--- src/rtl/iiq_issue_select_if.sv ---
// rtl/iiq_issue_select_if.sv - IIQ dequeue/wakeup/issue port bundle shared by queue, selector and ALU
`ifndef IIQ_N_ENTRIES
`define IIQ_N_ENTRIES 8
`endif
`ifndef IIQ_ENTRY_WIDTH
`define IIQ_ENTRY_WIDTH 32
`endif

interface iiq_issue_select_if #(
    parameter int N_ENTRIES   = `IIQ_N_ENTRIES,
    parameter int ENTRY_WIDTH = `IIQ_ENTRY_WIDTH,
    parameter int TAG_WIDTH   = 6
);
    logic [N_ENTRIES-1:0]                  entry_valid;
    logic [N_ENTRIES-1:0][ENTRY_WIDTH-1:0] entry_douts;
    logic                                  deq_valid;
    logic [ENTRY_WIDTH-1:0]                deq_data;
    logic                                  deq_ready;
    logic [N_ENTRIES-1:0]                  deq_sel_onehot;
    logic [N_ENTRIES-1:0]                  wr_en;
    logic [N_ENTRIES-1:0][ENTRY_WIDTH-1:0] wr_data;
    logic                                  wb0_valid;
    logic                                  wb1_valid;
    logic [TAG_WIDTH-1:0]                  wb0_tag;
    logic [TAG_WIDTH-1:0]                  wb1_tag;
    logic                                  flush;
    logic                                  issue_valid;
    logic [ENTRY_WIDTH-1:0]                issue_data;
    logic                                  issue_ready;

    modport master (
        input  entry_valid, entry_douts, deq_valid, deq_data,
        input  wb0_valid, wb1_valid, wb0_tag, wb1_tag, flush, issue_ready,
        output deq_ready, deq_sel_onehot, wr_en, wr_data, issue_valid, issue_data
    );

    modport slave (
        output entry_valid, entry_douts, deq_valid, deq_data,
        output wb0_valid, wb1_valid, wb0_tag, wb1_tag, flush, issue_ready,
        input  deq_ready, deq_sel_onehot, wr_en, wr_data, issue_valid, issue_data
    );
endinterface

--- src/rtl/iiq_issue_select.sv ---
// rtl/iiq_issue_select.sv - IIQ wakeup, oldest-ready select and one-entry issue register
// Optional same-cycle wakeup bypass into eligibility: define IIQ_WAKEUP_BYPASS_EN.
module iiq_issue_select #(
    parameter int N_ENTRIES   = `IIQ_N_ENTRIES,
    parameter int ENTRY_WIDTH = `IIQ_ENTRY_WIDTH,
    parameter int TAG_WIDTH   = 6
) (
    input  logic                clk,
    input  logic                rst,
    iiq_issue_select_if.master  bus
);
    localparam int PAYLOAD_WIDTH = ENTRY_WIDTH - 2*TAG_WIDTH - 2;
    localparam int S2_RDY        = PAYLOAD_WIDTH;
    localparam int S2_TAG_LSB    = S2_RDY + 1;
    localparam int S1_RDY        = S2_TAG_LSB + TAG_WIDTH;
    localparam int S1_TAG_LSB    = S1_RDY + 1;

    logic [N_ENTRIES-1:0]                  wake_en;
    logic [N_ENTRIES-1:0]                  eligible;
    logic [N_ENTRIES-1:0]                  oldest;
    logic [N_ENTRIES-1:0][ENTRY_WIDTH-1:0] entry_upd;
    logic                                  can_issue;
    logic                                  deq_req;
    logic                                  issue_valid_q, issue_valid_d;
    logic [ENTRY_WIDTH-1:0]                issue_data_q, issue_data_d;

    function automatic logic wb_hit(
        input logic [TAG_WIDTH-1:0] tag,
        input logic v0, input logic [TAG_WIDTH-1:0] t0,
        input logic v1, input logic [TAG_WIDTH-1:0] t1
    );
        return (v0 && (t0 == tag)) || (v1 && (t1 == tag));
    endfunction

    always_comb begin
        wake_en   = '0;
        eligible  = '0;
        entry_upd = bus.entry_douts;
        for (int i = 0; i < N_ENTRIES; i++) begin
            if (bus.entry_valid[i] && !bus.entry_douts[i][S1_RDY] &&
                wb_hit(bus.entry_douts[i][S1_TAG_LSB +: TAG_WIDTH],
                       bus.wb0_valid, bus.wb0_tag, bus.wb1_valid, bus.wb1_tag)) begin
                entry_upd[i][S1_RDY] = 1'b1;
                wake_en[i]           = 1'b1;
            end
            if (bus.entry_valid[i] && !bus.entry_douts[i][S2_RDY] &&
                wb_hit(bus.entry_douts[i][S2_TAG_LSB +: TAG_WIDTH],
                       bus.wb0_valid, bus.wb0_tag, bus.wb1_valid, bus.wb1_tag)) begin
                entry_upd[i][S2_RDY] = 1'b1;
                wake_en[i]           = 1'b1;
            end
`ifdef IIQ_WAKEUP_BYPASS_EN
            eligible[i] = bus.entry_valid[i] & entry_upd[i][S1_RDY] & entry_upd[i][S2_RDY];
`else
            eligible[i] = bus.entry_valid[i] & bus.entry_douts[i][S1_RDY] & bus.entry_douts[i][S2_RDY];
`endif
        end
    end

    // Queue compacts toward index 0, so the lowest set eligible bit is the oldest.
    assign oldest    = eligible & (~eligible + N_ENTRIES'(1));
    assign can_issue = !issue_valid_q || bus.issue_ready;
    assign deq_req   = can_issue && (|eligible) && !bus.flush;

    assign bus.deq_ready      = deq_req;
    assign bus.deq_sel_onehot = deq_req ? oldest : '0;
    assign bus.wr_en          = wake_en & ~bus.deq_sel_onehot;
    assign bus.wr_data        = entry_upd;
    assign bus.issue_valid    = issue_valid_q;
    assign bus.issue_data     = issue_data_q;

    always_comb begin
        issue_valid_d = issue_valid_q;
        issue_data_d  = issue_data_q;
        if (bus.flush) begin
            issue_valid_d = 1'b0;
            issue_data_d  = '0;
        end else if (deq_req && bus.deq_valid) begin
            issue_valid_d        = 1'b1;
            issue_data_d         = bus.deq_data;
            issue_data_d[S1_RDY] = 1'b1;
            issue_data_d[S2_RDY] = 1'b1;
        end else if (issue_valid_q && bus.issue_ready) begin
            issue_valid_d = 1'b0;
            issue_data_d  = '0;
        end
    end

    always_ff @(posedge clk) begin
        if (rst) begin
            issue_valid_q <= 1'b0;
            issue_data_q  <= '0;
        end else begin
            issue_valid_q <= issue_valid_d;
            issue_data_q  <= issue_data_d;
        end
    end
endmodule
--- src/flat_wrapper.sv ---
// flat-port wrapper written by rule: the top's interface ports become plain ports
module iiq_issue_select_flat 
#(
    parameter int N_ENTRIES   = `IIQ_N_ENTRIES,
    parameter int ENTRY_WIDTH = `IIQ_ENTRY_WIDTH,
    parameter int TAG_WIDTH   = 6
)
  (clk, rst, bus_entry_valid, bus_entry_douts, bus_deq_valid, bus_deq_data, bus_wb0_valid, bus_wb1_valid, bus_wb0_tag, bus_wb1_tag, bus_flush, bus_issue_ready, bus_deq_ready, bus_deq_sel_onehot, bus_wr_en, bus_wr_data, bus_issue_valid, bus_issue_data);
  iiq_issue_select_if #(.N_ENTRIES(N_ENTRIES), .ENTRY_WIDTH(ENTRY_WIDTH), .TAG_WIDTH(TAG_WIDTH)) bus_i ();
  input  logic clk;
  input  logic rst;
  input wire logic [$bits(bus_i.entry_valid)-1:0] bus_entry_valid;
  input wire logic [$bits(bus_i.entry_douts)-1:0] bus_entry_douts;
  input wire logic [$bits(bus_i.deq_valid)-1:0] bus_deq_valid;
  input wire logic [$bits(bus_i.deq_data)-1:0] bus_deq_data;
  input wire logic [$bits(bus_i.wb0_valid)-1:0] bus_wb0_valid;
  input wire logic [$bits(bus_i.wb1_valid)-1:0] bus_wb1_valid;
  input wire logic [$bits(bus_i.wb0_tag)-1:0] bus_wb0_tag;
  input wire logic [$bits(bus_i.wb1_tag)-1:0] bus_wb1_tag;
  input wire logic [$bits(bus_i.flush)-1:0] bus_flush;
  input wire logic [$bits(bus_i.issue_ready)-1:0] bus_issue_ready;
  output wire logic [$bits(bus_i.deq_ready)-1:0] bus_deq_ready;
  output wire logic [$bits(bus_i.deq_sel_onehot)-1:0] bus_deq_sel_onehot;
  output wire logic [$bits(bus_i.wr_en)-1:0] bus_wr_en;
  output wire logic [$bits(bus_i.wr_data)-1:0] bus_wr_data;
  output wire logic [$bits(bus_i.issue_valid)-1:0] bus_issue_valid;
  output wire logic [$bits(bus_i.issue_data)-1:0] bus_issue_data;
  assign bus_i.entry_valid = bus_entry_valid;
  assign bus_i.entry_douts = bus_entry_douts;
  assign bus_i.deq_valid = bus_deq_valid;
  assign bus_i.deq_data = bus_deq_data;
  assign bus_i.wb0_valid = bus_wb0_valid;
  assign bus_i.wb1_valid = bus_wb1_valid;
  assign bus_i.wb0_tag = bus_wb0_tag;
  assign bus_i.wb1_tag = bus_wb1_tag;
  assign bus_i.flush = bus_flush;
  assign bus_i.issue_ready = bus_issue_ready;
  assign bus_deq_ready = bus_i.deq_ready;
  assign bus_deq_sel_onehot = bus_i.deq_sel_onehot;
  assign bus_wr_en = bus_i.wr_en;
  assign bus_wr_data = bus_i.wr_data;
  assign bus_issue_valid = bus_i.issue_valid;
  assign bus_issue_data = bus_i.issue_data;
  iiq_issue_select #(.N_ENTRIES(N_ENTRIES), .ENTRY_WIDTH(ENTRY_WIDTH), .TAG_WIDTH(TAG_WIDTH)) u_core (.clk(clk), .rst(rst), .bus(bus_i));
endmodule
--- config.mk ---
export PLATFORM = asap7
export DESIGN_NAME = iiq_issue_select_flat
export DESIGN_NICKNAME = d
export VERILOG_FILES = /design/src/rtl/iiq_issue_select_if.sv /design/src/rtl/iiq_issue_select.sv /design/src/flat_wrapper.sv
export SDC_FILE = /design/constraint.sdc
export NUM_CORES = 1
export LEC_CHECK = 0
export BUFFER_PORTS_ARGS = -buffer_cell BUFx2_ASAP7_75t_R
export CORE_AREA = 1 1 20.5 20.7
export CORNER = BC
export CTS_CLUSTER_DIAMETER = 20
export DETAILED_ROUTE_END_ITERATION = 12
export DIE_AREA = 0 0 21.5 21.7
export PLACE_DENSITY = 0.54
export SYNTH_ARGS = -nofsm -noshare
export SYNTH_HDL_FRONTEND = slang
export SYNTH_SLANG_ARGS = --single-unit
--- constraint.sdc ---
# times in ps, capacitances in fF
create_clock -name clk -period 420 [get_ports clk]
set_input_delay 84 -clock clk [delete_from_list [all_inputs] [get_ports clk]]
set_output_delay 84 -clock clk [all_outputs]
set_load 5 [all_outputs]
==> Word level (Yosys, flattened, before mapping) <==
Index checks and enable logic that the tools add are counted.
{ "word_totals": {"ff_bits": 33, "inputBits": 315, "word_cells": 198} }
{ "op_classes": {"addsub": 1, "n_eq_ne": 32, "muxes": 37, "bitwise": 20, "n_reduce_logical": 106} }
{ "op_table": {"columns": ["cell", "n"], "rows": [
  ["$eq 6x6->1", 32],
  ["$logic_and 1x1->1", 68],
  ["$mux 32", 2],
  ["$mux 1", 34],
  ["$logic_not 1->1", 18],
  ["$logic_or 1x1->1", 17],
  ["$and 1x1->1", 16],
  ["$and 8x8->8", 2],
  ["$not 8->8", 2],
  ["$add 8x1->8 const B", 1],
  ["$mux 8", 1],
  ["$reduce_or 8->1", 1],
  ["$reduce_bool 2->1", 1],
  ["$reduce_or 2->1", 1]
]} }

==> Longest topological paths before layout <==
Gate-level depths: netlist (run 1).
{ "logic_depth": {"word_depth": 8, "depth_mapped": 7, "ltp_nobuf": 5} }

==> Worst setup path before layout (run 1) <==
Ideal clock, no wire load.
{ "synth_path": {"path_type": "input to output", "start": "input bus_wb1_tag[3]", "end": "output bus_wr_en[0]", "t_arrival_ps": 218.8, "setup_slack_ps": 117.2, "stages": 7, "n_path_buf": 2, "path_cell_list": "BUFx3 > BUFx6f > INVx3 > OA222x2 > AND4x1 > AO21x1 > AO32x1"} }
{ "synth_via": {"elab_chain_len": 7} }
{ "synth_lines": {"columns": ["element", "line_no", "rtl"], "rows": [
  ["from (decl)", "flat_wrapper.sv:19", "input wire logic [$bits(bus_i.wb1_tag)-1:0] bus_wb1_tag;"],
  ["$eq 6x6->1", "iiq_issue_select.sv:32", "return (v0 && (t0 == tag)) || (v1 && (t1 == tag));"],
  ["$logic_and 1x1->1", "iiq_issue_select.sv:32", null],
  ["$logic_or 1x1->1", "iiq_issue_select.sv:32", null],
  ["$logic_and 1x1->1", "iiq_issue_select.sv:40", "if (bus.entry_valid[i] && !bus.entry_douts[i][S1_RDY] &&"],
  ["$mux 1", "iiq_issue_select.sv:40", null],
  ["$mux 1 (*)", "iiq_issue_select.sv:46", "if (bus.entry_valid[i] && !bus.entry_douts[i][S2_RDY] &&"],
  ["$and 8x8->8 (*)", "iiq_issue_select.sv:67", "assign bus.wr_en = wake_en & ~bus.deq_sel_onehot;"],
  ["to (decl)", "flat_wrapper.sv:24", "output wire logic [$bits(bus_i.wr_en)-1:0] bus_wr_en;"]
]} }
Mark *: on every way between the ends. The rest lies on a longest branch, timed or not.

==> Worst setup path in the final report (run 1) <==
{ "layout_path": {"start": "input bus_wb1_tag[4]", "end": "output bus_wr_en[0]"} }
Same word-level chain as after synthesis.

==> key figures, run 1 <==
Detailed routing
  – M2 wire length: about 1100 microns
  – WL/cell: 3.05 microns
  – DRT antenna net count: 0
  – Total length of routed wires: ~3100 microns
  – M3 routed WL: around 1100 microns
  – Avg Vias per Cell: ~7
  – Drt drc: 0
  – Total number of vias: slightly below 7,000
  – DR WL M4: about 500 microns
  – DRT Pass-1 Iters: 3
  – Initial DRC count: 88

Global route
  – Vias in the first global route: 6,752
  – Pin count of the biggest net entering global routing: 33
  – Total global-route track usage: 7.39%
  – First-pass GRT wire length: ~4200 microns
  – GR Overflow Total: 0

Yosys
  – Avg Inst Size Synth: between 0.1 and 0.15 sq um
  – Yosys warnings: 1
  – Synth Register Bits: 31
  – Syn Inst Count: roughly 800
  – Sequential share of the synthesized area: about a tenth
  – Post-Syn Area: about 86 sq um
  – Syn nets: roughly 1,100
  – Netlist cell types: 29

Worst hold path
  – HP Class: reg2reg
  – Hold path cells: 3

Power
  – Pint: 0.000334 W
  – Switch Pwr: 0.000190 W
  – Static leakage: 69.0 nW
  – Power share of the clock group: around 18%
  – PwrDens: between 5000 and 6000 nW/um^2
  – Switching part of the total: 36.3%
  – Max VDD drop: ~1.2 mV
  – Comb pwr share: 60.0%
  – Flop pwr share: between 20% and 30%

CTS
  – Post-CTS Resized: 0
  – Clock Latency Late Sink: ~40 ps
  – Clock Sinks: 31
  – CTS buffer count: 5
  – CTS H-tree depth: 2
  – Cts hold-fix bufs: 0
  – Clk slew on worst S/H paths: approximately 17 ps
  – Clock tree buffer depth: 2
  – Post-CTS Repair Setup Buffers: 0
  – CTS root buffer: BUFx4
  – CTS tree: built

Critical path
  – Worst r2r src: u_core.bus.issue_data[25]$_SDFFE_PP0P_
  – Critical Path Sink Type: output port
  – Worst-path fanout max: 15
  – WP data arrival: 265 ps
  – Critical path class: in2out
  – Reg2reg path depth: 4
  – R2r endpoint: u_core.bus.issue_data[11]$_SDFFE_PP0P_
  – Startpoint types: primary input
  – Critical path origin: bus_wb1_tag[4]
  – Worst setup endpoint: bus_wr_en[0]
  – WP data required: 336 ps
  – R2r setup slk: ~240 ps

Placed design
  – DP HPWL: ~2500 microns
  – Routability cong.: 0.566
  – I/O Buffers: between 300 and 400

Run status
  – Status: finished clean

Final layout
  – Layout cell share with drive strength beyond 1: 70.4%
  – Nets: between 1,000 and 1,500
  – Area Growth Syn to Fin: 9.29%
  – # diodes: 0
  – Flip-flop count of the largest register after layout: 31
  – Register area: 9.04 sq um
  – Footprint of the multi-input gates: ~53 sq um
  – Fillers: between 1,500 and 2,000
  – Core Util, Final: 24.8%

Flow run
  – Total of max-cap violations: 0

Timing
  – Final min period: 349 ps
  – RSZ-0062 raised after global routing: false
  – Max frequency: roughly 2900 MHz
  – Setup TNS: 0 ps
  – Rel. slew slack: 50.6%
  – Final setup viols: 0
  – Worst clock skew: approximately 1.3 ps
  – Slew @ Worst Pin: approximately 160 ps
  – Final hold violations: 0
  – Period utilisation layout: between 80 and 90%
  – Slew Limit Fails: 0

Floorplan
  – Initial Util: between 20 and 25%
  – CORE AREA: approximately 380 sq um
  – Die Y: ~22 microns
  – Die Wd: 21.5 microns
  – Row count: slightly above 70
  – Top-Level Pins: between 600 and 700
  – Die area: about 470 sq um
[cells by family (layout without fill, tap and decap cells)]
| group | Yosys count | after routing | share of synthesized area (%) |
|---|---|---|---|
| AO/OA/AOI/OAI | 84 | 84 | 10.0 |
| buffers and inverters | 341 | 400 | 27.9 |
| flip-flops | 31 | 31 | 10.5 |
| AND/OR/NAND/NOR | 159 | 159 | 17.1 |
| XOR/XNOR | 184 | 184 | 34.4 |
[cell usage after synthesis, drive strengths merged]
cell type / count / area, sq um
AND4: 48 / 4.90
AO33: 2 / 0.292
NAND2: 1 / 0.0875
AOI21: 1 / 0.117
NOR2: 5 / 0.437
DFFHQN: 31 / 9.04
XOR2: 1 / 0.160
AND2: 42 / 3.73
XNOR2: 183 / 29.4
OA211: 1 / 0.117
OA21: 4 / 0.408
OR2: 1 / 0.0875
BUF: 280 / 21.3
AO32: 8 / 0.933
OR3: 3 / 0.262
INV: 61 / 2.70
OAI21: 1 / 0.117
AO21: 62 / 5.85
AND3: 58 / 5.07
AOI22: 3 / 0.437
OA222: 2 / 0.350
AND5: 1 / 0.117
[how the worst min path moves through the flow]
stage | from | endpoint
after floorplan | u_core.bus.issue_data[25]$_SDFFE_PP0P_ | u_core.bus.issue_data[25]$_SDFFE_PP0P_
after global placement | u_core.bus.issue_data[30]$_SDFFE_PP0P_ | u_core.bus.issue_data[30]$_SDFFE_PP0P_
after detailed placement | u_core.bus.issue_data[30]$_SDFFE_PP0P_ | u_core.bus.issue_data[30]$_SDFFE_PP0P_
after CTS | u_core.bus.issue_data[30]$_SDFFE_PP0P_ | u_core.bus.issue_data[30]$_SDFFE_PP0P_
after global routing | u_core.bus.issue_data[30]$_SDFFE_PP0P_ | u_core.bus.issue_data[30]$_SDFFE_PP0P_
final | u_core.bus.issue_data[30]$_SDFFE_PP0P_ | u_core.bus.issue_data[30]$_SDFFE_PP0P_
[power groups by stage]
stage	logic, W	registers, W	clock network, W
after floorplan	0.000319	0.000119	0
after global placement	0.000315	0.000119	0
after detailed placement	0.000316	0.000119	0
after CTS	0.000316	0.000115	0.0000970
after global routing	0.000326	0.000115	0.0000999
final	0.000314	0.000115	0.0000942
[cells in the final DEF, fill, tap and decap left out, drive strengths merged]
cell type,count
AND4,48
AO33,2
XNOR2,183
AND5,1
AO32,8
OR2,1
OR3,3
OA222,2
AOI21,1
AND2,42
AO21,62
NOR2,5
DFFHQN,31
AND3,58
OA21,4
OAI21,1
INV,62
AOI22,3
OA211,1
NAND2,1
BUF,338
XOR2,1
[critical path, stage by stage]
cell	delay, ps
BUFx2	33
INVx1	29
OA222x2	31
AND4x1	23
AO21x1	20
AO32x1	19
BUFx2	20
[metrics by stage]
step | power, W | setup slack (ps) | std cells | instance area [sq um] | hold WS [ps]
after detailed placement | 0.000435 | 70.2 | 994 | 92.9 | 52.9
after global routing | 0.000541 | 62.7 | 1002 | 93.9 | 54.7
after global placement | 0.000434 | 69.7 | 994 | 92.9 | 52.6
after floorplan | 0.000438 | 117 | 799 | 85.9 | 57.4
after CTS | 0.000528 | 69.7 | 1002 | 93.9 | 53.5
final | 0.000524 | 71.2 | 1002 | 93.9 | 53.4
[final cells by class]
cell class | instances | area share [%]
clock buffer | 7 | 0.917
clock inverter | 1 | 0.0777
sequential | 31 | 9.63
tap | 144 | 4.47
multi-input combinational | 427 | 56.3
inverter | 61 | 2.87
timing repair buffer | 331 | 25.7
[metal layers]
layer	share of wire [%]	track usage (%)	vias to the layer above
M5	6.5	2.28	154
M7	0	0	-
M3	37	12.1	575
M4	16	5.23	313
M6	4.0	3.38	8
M2	36	15.2	3432
M1	-	-	2447
(Power assumes the default switching activity.)
==> inputs of run 2 (changes only) <==
--- a/config.mk
+++ b/config.mk
@@ -6,12 +6,12 @@
 export NUM_CORES = 1
 export LEC_CHECK = 0
 export BUFFER_PORTS_ARGS = -buffer_cell BUFx2_ASAP7_75t_R
-export CORE_AREA = 1 1 20.5 20.7
+export CORE_AREA = 1 1 20 20.2
 export CORNER = BC
 export CTS_CLUSTER_DIAMETER = 20
 export DETAILED_ROUTE_END_ITERATION = 12
-export DIE_AREA = 0 0 21.5 21.7
-export PLACE_DENSITY = 0.54
+export DIE_AREA = 0 0 21 21.2
+export PLACE_DENSITY = 0.56
 export SYNTH_ARGS = -nofsm -noshare
 export SYNTH_HDL_FRONTEND = slang
 export SYNTH_SLANG_ARGS = --single-unit
==> constraint.sdc (replaced) <==
# times in ps, capacitances in fF
create_clock -name clk -period 355 [get_ports clk]
set_input_delay 71 -clock clk [delete_from_list [all_inputs] [get_ports clk]]
set_output_delay 71 -clock clk [all_outputs]
set_load 5 [all_outputs]
==> run 2 against run 1 <==
  * Final cell count increased by 0.70%
  * Worst hold slack lost 0.27 ps
  * Sequential power rose by 18%
  * Combinational power grew 19%
  * Via count is essentially flat
  * Critical path depth unchanged
  * Flip-flop and latch count is the same
  * Total power rose by 19%
  * Critical path type unchanged
  * Sequential share of layout area shrank 0.098 points
  * Clock power increased by 17%
  * Clock skew up 0.39 ps
==> key figures, run 2 (synthesis gave the netlist of run 1 again) <==
Floorplan
  – Die area: 445 sq um (-4.6%)
  – Row count: 70 (-2.8%)
  – Top-Level Pins: 621 (unchanged)
  – Die Wd: 21 microns (-2.3%)
  – CORE AREA: 358 sq um (-5.2%)
  – Initial Util: 24.0% (+1.2 points)
  – Die Y: 21.2 microns (-2.3%)

Timing
  – Final setup viols: 0 (unchanged)
  – Final min period: approximately 320 ps
  – Rel. slew slack: 71.8% (+21 points)
  – Slew Limit Fails: 0 (unchanged)
  – RSZ-0062 raised after global routing: false
  – Max frequency: roughly 3200 MHz
  – Period utilisation layout: roughly nine tenths
  – Worst clock skew: 1.71 ps (+0.391 ps)
  – Final hold violations: 0 (unchanged)
  – Setup TNS: 0 ps (unchanged)
  – Slew @ Worst Pin: 90.4 ps (-67.7 ps)

Power
  – Flop pwr share: 21.9% (about the same)
  – Comb pwr share: 60.3% (+0.3 points)
  – PwrDens: 6550 nW/um^2 (+17%)
  – Power Total: 0.000621 W (+19%)
  – Pint: 0.000398 W (+19%)
  – Switch Pwr: 0.000224 W (+18%)
  – Switching part of the total: 36.0% (-0.27 points)
  – Static leakage: 70.0 nW (+1.4%)
  – Power share of the clock group: 17.7% (-0.3 points)
  – Max VDD drop: 1.47 mV (+20%)

Placed design
  – Routability cong.: 0.562 (-0.72%)
  – I/O Buffers: 330 (unchanged)
  – Cell Area, Placed: 93.9 sq um (+1.0%)
  – DP HPWL: 2470 microns (-2.3%)

Critical path
  – WP data arrival: 245 ps (-20 ps)
  – WP data required: 284 ps (-52 ps)
  – Startpoint types: primary input
  – Critical path cell sequence: BUFx2 -> XNOR2x2 -> AND4x1 -> AND4x1 -> AO21x1 -> AO32x1 -> BUFx2
  – Critical path class: in2out
  – CP peak stage delay: 37 ps (+3 ps)
  – Slowest CP cell: BUFx2
  – Critical Path Sink Type: output port
  – Reg2reg path depth: 5 (+1)
  – Worst-path fanout max: 15 (unchanged)

CTS
  – Clock tree buffer depth: 2 (unchanged)
  – Clk slew on worst S/H paths: 16 ps (about the same)
  – Post-CTS Resized: 0 (unchanged)
  – Clock Sinks: 31 (unchanged)
  – CTS tree: built
  – CTS buffer count: 5 (unchanged)
  – CTS root buffer: BUFx4
  – Post-CTS Repair Setup Buffers: 0 (unchanged)
  – CTS H-tree depth: 2 (unchanged)
  – Clock Latency Late Sink: 40 ps (about the same)
  – Cts hold-fix bufs: 0 (unchanged)

Final layout
  – Flip-flop count of the largest register after layout: 31 (unchanged)
  – Fillers: 1,644 (-5.4%)
  – # diodes: 0 (unchanged)
  – Most frequent cells in the layout: 330 x BUFx2, 182 x XNOR2x2, 60 x INVx1, 58 x AND3x1, 48 x AND4x1
  – Layout cell share with drive strength beyond 1: 70.8% (+0.37 points)
  – Area Growth Syn to Fin: 10.4%
  – Most common cell after layout, fill and taps aside: BUFx2
  – Cell area after layout: 94.8 sq um (+1.0%)
  – Nets: 1,183 (+0.94%)

Run status
  – Status: finished clean

Flow run
  – Total of max-cap violations: 0 (unchanged)

Worst hold path
  – HP Class: reg2reg
  – Hold path cells: 3 (unchanged)

Detailed routing
  – DRT Pass-1 Iters: 3 (unchanged)
  – DR WL M4: 433 microns (-13%)
  – Initial DRC count: 70 (-20%)
  – WL/cell: 2.92 microns (-4.2%)
  – M2 wire length: 1070 microns (-2.9%)
  – DRT antenna net count: 0 (unchanged)
  – M3 routed WL: 1130 microns (-0.18%)
  – Drt drc: 0 (unchanged)
  – Avg Vias per Cell: 6.87 (-0.72%)
  – Total number of vias: 6,927 (-0.029%)
  – Total length of routed wires: 2940 microns (-3.6%)

Global route
  – GR Overflow Total: 0 (unchanged)
  – Vias in the first global route: 6,627 (-1.9%)
  – First-pass GRT wire length: 4010 microns (-4.0%)
  – Pin count of the biggest net entering global routing: 32 (-3.0%)
  – Total global-route track usage: 7.44% (+0.054 points)
run 2: changes by cell type in the layout (fill, tap and decap cells not counted):
cell    delta
BUFx6f     +2
BUFx3      +9
run 2: per-stage QoR:
stage / hold slack [ps] / std cells / utilization (%) / setup WS, ps
2_1_floorplan: 57.4 / 799 / - / 78.2
3_3_place_gp: 52.5 / 1001 / 26.2 / 37.3
3_5_place_dp: 52.4 / 1001 / 26.2 / 36.0
4_1_cts: 52.9 / 1009 / 26.5 / 35.2
5_1_grt: 53.8 / 1009 / 26.5 / 28.7
6_report: 53.1 / 1009 / 26.5 / 39.4
run 2: power groups by stage:
stage	Combinational, W	Clock [W]	Sequential [W]
3_5_place_dp	0.000377	0	0.000141
5_1_grt	0.000388	0.000117	0.000136
3_3_place_gp	0.000376	0	0.000141
6_report	0.000375	0.000110	0.000136
4_1_cts	0.000377	0.000113	0.000136
2_1_floorplan	0.000377	0	0.000141
run 2: metal layers:
metal  up-vias  global-route usage [%]
M4         305                    4.17
M3         545                    12.7
M1        2468                       -
M2        3453                    15.9
M6           4                    4.02
M7           -                       0
M5         152                    1.78
run 2: area by class of cell:
| class | count | area, sq um | area share, % |
|---|---|---|---|
| Clock buffer | 7 | 0.860 | 0.907 |
| Clock inverter | 1 | 0.0729 | 0.0769 |
| Inverter | 61 | 2.70 | 2.84 |
| Multi-Input combinational cell | 427 | 52.8 | 55.7 |
| Sequential cell | 31 | 9.04 | 9.53 |
| Tap cell | 140 | 4.08 | 4.31 |
| Timing Repair Buffer | 342 | 25.2 | 26.6 |
run 2: critical path, delay by kind of cell:
family / cells / cell delay (ps)
xor gates and xnor gates: 1 / 29
and+or+nand+nor: 2 / 45
AOI/OAI and AO/OA: 2 / 36
buffers and inverters: 2 / 57
run 2: final timing paths:
check                           slack, ps                                    from                                      to
worst max-delay path                   39                          bus_wb0_tag[5]                            bus_wr_en[5]
worst min-delay path                   53  u_core.bus.issue_data[30]$_SDFFE_PP0P_  u_core.bus.issue_data[30]$_SDFFE_PP0P_
worst max register to register        180  u_core.bus.issue_data[25]$_SDFFE_PP0P_   u_core.bus.issue_data[2]$_SDFFE_PP0P_
worst min register to register         53  u_core.bus.issue_data[30]$_SDFFE_PP0P_  u_core.bus.issue_data[30]$_SDFFE_PP0P_
==> inputs of run 3 (changes only) <==
--- a/config.mk
+++ b/config.mk
@@ -11,7 +11,6 @@
 export CTS_CLUSTER_DIAMETER = 20
 export DETAILED_ROUTE_END_ITERATION = 12
 export DIE_AREA = 0 0 21 21.2
-export PLACE_DENSITY = 0.56
 export SYNTH_ARGS = -nofsm -noshare
 export SYNTH_HDL_FRONTEND = slang
 export SYNTH_SLANG_ARGS = --single-unit
==> run 3 against run 2 <==
  * Total power shrank 0.34%
  * Combinational power hardly changed
  * Flip-flop and latch count stayed put
  * Critical path type unchanged
==> key figures, run 3 (synthesis gave the netlist of run 1 again) <==
Placed design
  – Routability cong.: 0.574 (+2.0%)
  – I/O Buffers: 330 (unchanged)
  – DP HPWL: 2490 microns (+0.77%)
  – Cell Area, Placed: 93.7 sq um (-0.16%)

Worst hold path
  – Hold path cells: 3 (unchanged)
  – Hold wc startpoint: u_core.bus.issue_data[30]$_SDFFE_PP0P_
  – Hold Path End: u_core.bus.issue_data[30]$_SDFFE_PP0P_
  – HP Class: reg2reg

Detailed routing
  – Total length of routed wires: 2950 microns (+0.17%)
  – WL/cell: 2.92 microns (+0.27%)
  – DRT Pass-1 Iters: 3 (unchanged)
  – M2 wire length: 997 microns (-6.4%)
  – Drt drc: 0 (unchanged)
  – Initial DRC count: 93 (+33%)
  – DR WL M4: 518 microns (+20%)
  – Total number of vias: 7,053 (+1.8%)
  – M3 routed WL: 1120 microns (-1.1%)
  – DRT antenna net count: 0 (unchanged)
  – Avg Vias per Cell: 7.00 (+1.9%)

Floorplan
  – Row count: 70 (unchanged)
  – Die Y: 21.2 microns (unchanged)
  – Die area: 445 sq um (unchanged)
  – Initial Util: 24.0% (unchanged)
  – CORE AREA: 358 sq um (unchanged)
  – Top-Level Pins: 621 (unchanged)
  – Die Wd: 21 microns (unchanged)

Final layout
  – Fillers: 1,650 (+0.36%)
  – Layout cell share with drive strength beyond 1: 70.7% (about the same)
  – Cell area after layout: 94.7 sq um (-0.15%)
  – # diodes: 0 (unchanged)
  – Core Util, Final: 26.4% (-0.041 points)
  – Nets: 1,182 (-0.085%)
  – Most frequent cells in the layout: 330 x BUFx2, 182 x XNOR2x2, 60 x INVx1, 58 x AND3x1, 48 x AND4x1
  – Flip-flop count of the largest register after layout: 31 (unchanged)
  – Area Growth Syn to Fin: 10.2%
  – Most common cell after layout, fill and taps aside: BUFx2

Critical path
  – R2r endpoint: u_core.bus.issue_data[23]$_SDFFE_PP0P_
  – WP data required: 284 ps (about the same)
  – WP data arrival: 248 ps (+3 ps)
  – Startpoint types: primary input
  – Worst-path fanout max: 16 (+1)
  – Worst r2r src: u_core.bus.issue_data[25]$_SDFFE_PP0P_
  – Reg2reg path depth: 5 (unchanged)
  – R2r setup slk: 189 ps (+9 ps)
  – Critical Path Sink Type: output port
  – Critical path class: in2out

Power
  – Static leakage: 69.8 nW (-0.26%)
  – Max VDD drop: 1.93 mV (+31%)
  – PwrDens: 6540 nW/um^2 (-0.18%)

Timing
  – Slew @ Worst Pin: 86.3 ps (-4.04 ps)
  – Worst clock skew: 1.19 ps (-0.517 ps)
  – Setup TNS: 0 ps (unchanged)
  – Final setup viols: 0 (unchanged)
  – Rel. slew slack: 73.0% (+1.3 points)
  – Final min period: 319 ps (+2.92 ps)
  – Max frequency: 3140 MHz (-0.92%)
  – Final hold violations: 0 (unchanged)
  – Period utilisation layout: 89.7% (+0.82 points)
  – RSZ-0062 raised after global routing: false
  – Slew Limit Fails: 0 (unchanged)

Run status
  – Status: finished clean

CTS
  – Cts hold-fix bufs: 0 (unchanged)
  – CTS tree: built
  – Post-CTS Repair Setup Buffers: 0 (unchanged)
  – Post-CTS Resized: 0 (unchanged)
  – CTS H-tree depth: 2 (unchanged)
  – Clock Latency Late Sink: 40 ps (about the same)
  – CTS root buffer: BUFx4
  – CTS buffer count: 5 (unchanged)
  – Clock tree buffer depth: 2 (unchanged)
  – Clock Sinks: 31 (unchanged)
  – Clk slew on worst S/H paths: 16 ps (about the same)

Global route
  – First-pass GRT wire length: 4050 microns (+0.97%)
  – Vias in the first global route: 6,666 (+0.59%)
  – Pin count of the biggest net entering global routing: 32 (unchanged)
  – GR Overflow Total: 0 (unchanged)
  – Total global-route track usage: 7.49% (+0.050 points)

Flow run
  – Total of max-cap violations: 0 (unchanged)
run 3: cell count changes in the layout (fill, tap and decap cells not counted), sizes merged:
cell and change:
BUF -1
run 3: report_power, final:
part           leakage (nW)  switching (W)  internal (W)
logic                  63.9       0.000173      0.000201
registers              5.10    0.000000850      0.000136
clock network         0.745      0.0000484     0.0000607
total                  69.8       0.000222      0.000397
run 3: cell type report:
cell class | count | area [sq um] | share of cell area (%)
multi-input combinational | 427 | 52.8 | 55.8
clock inverter | 1 | 0.0729 | 0.0770
clock buffer | 7 | 0.860 | 0.909
sequential | 31 | 9.04 | 9.55
inverter | 61 | 2.70 | 2.85
tap | 140 | 4.08 | 4.31
timing repair buffer | 341 | 25.1 | 26.5
run 3: metal layers:
layer,GRT usage [%],up-vias,share of wire (%)
M6,3.42,8,4.1
M1,-,2466,-
M7,0,-,0
M5,2.16,164,6.4
M4,5.31,282,18
M2,15.2,3527,34
M3,12.6,606,38
run 3: how the worst max path moves through the flow:
stage                         from  slack, ps           end
finish              bus_wb0_tag[2]         36  bus_wr_en[3]
floorplan           bus_wb1_tag[3]         78  bus_wr_en[0]
CTS                 bus_wb1_tag[3]         37  bus_wr_en[2]
global placement    bus_wb1_tag[3]         36  bus_wr_en[2]
detailed placement  bus_wb1_tag[3]         37  bus_wr_en[2]
global route        bus_wb1_tag[3]         30  bus_wr_en[5]
run 3: stage by stage:
step	std cells	setup WS [ps]	power (W)	hold WS [ps]
after CTS	1008	36.6	0.000624	53.3
final	1008	36.5	0.000619	53.4
after detailed placement	1000	37.2	0.000516	52.6
after floorplan	799	78.2	0.000518	57.4
after global routing	1008	29.9	0.000639	52.7
after global placement	1000	36.4	0.000515	52.7
run 3: worst max-delay path, cell delays in order:
cell     delay (ps)
BUFx2            35
XNOR2x2          30
AND4x1           22
AND4x1           22
AO21x1           19
AO32x1           20
BUFx2            20
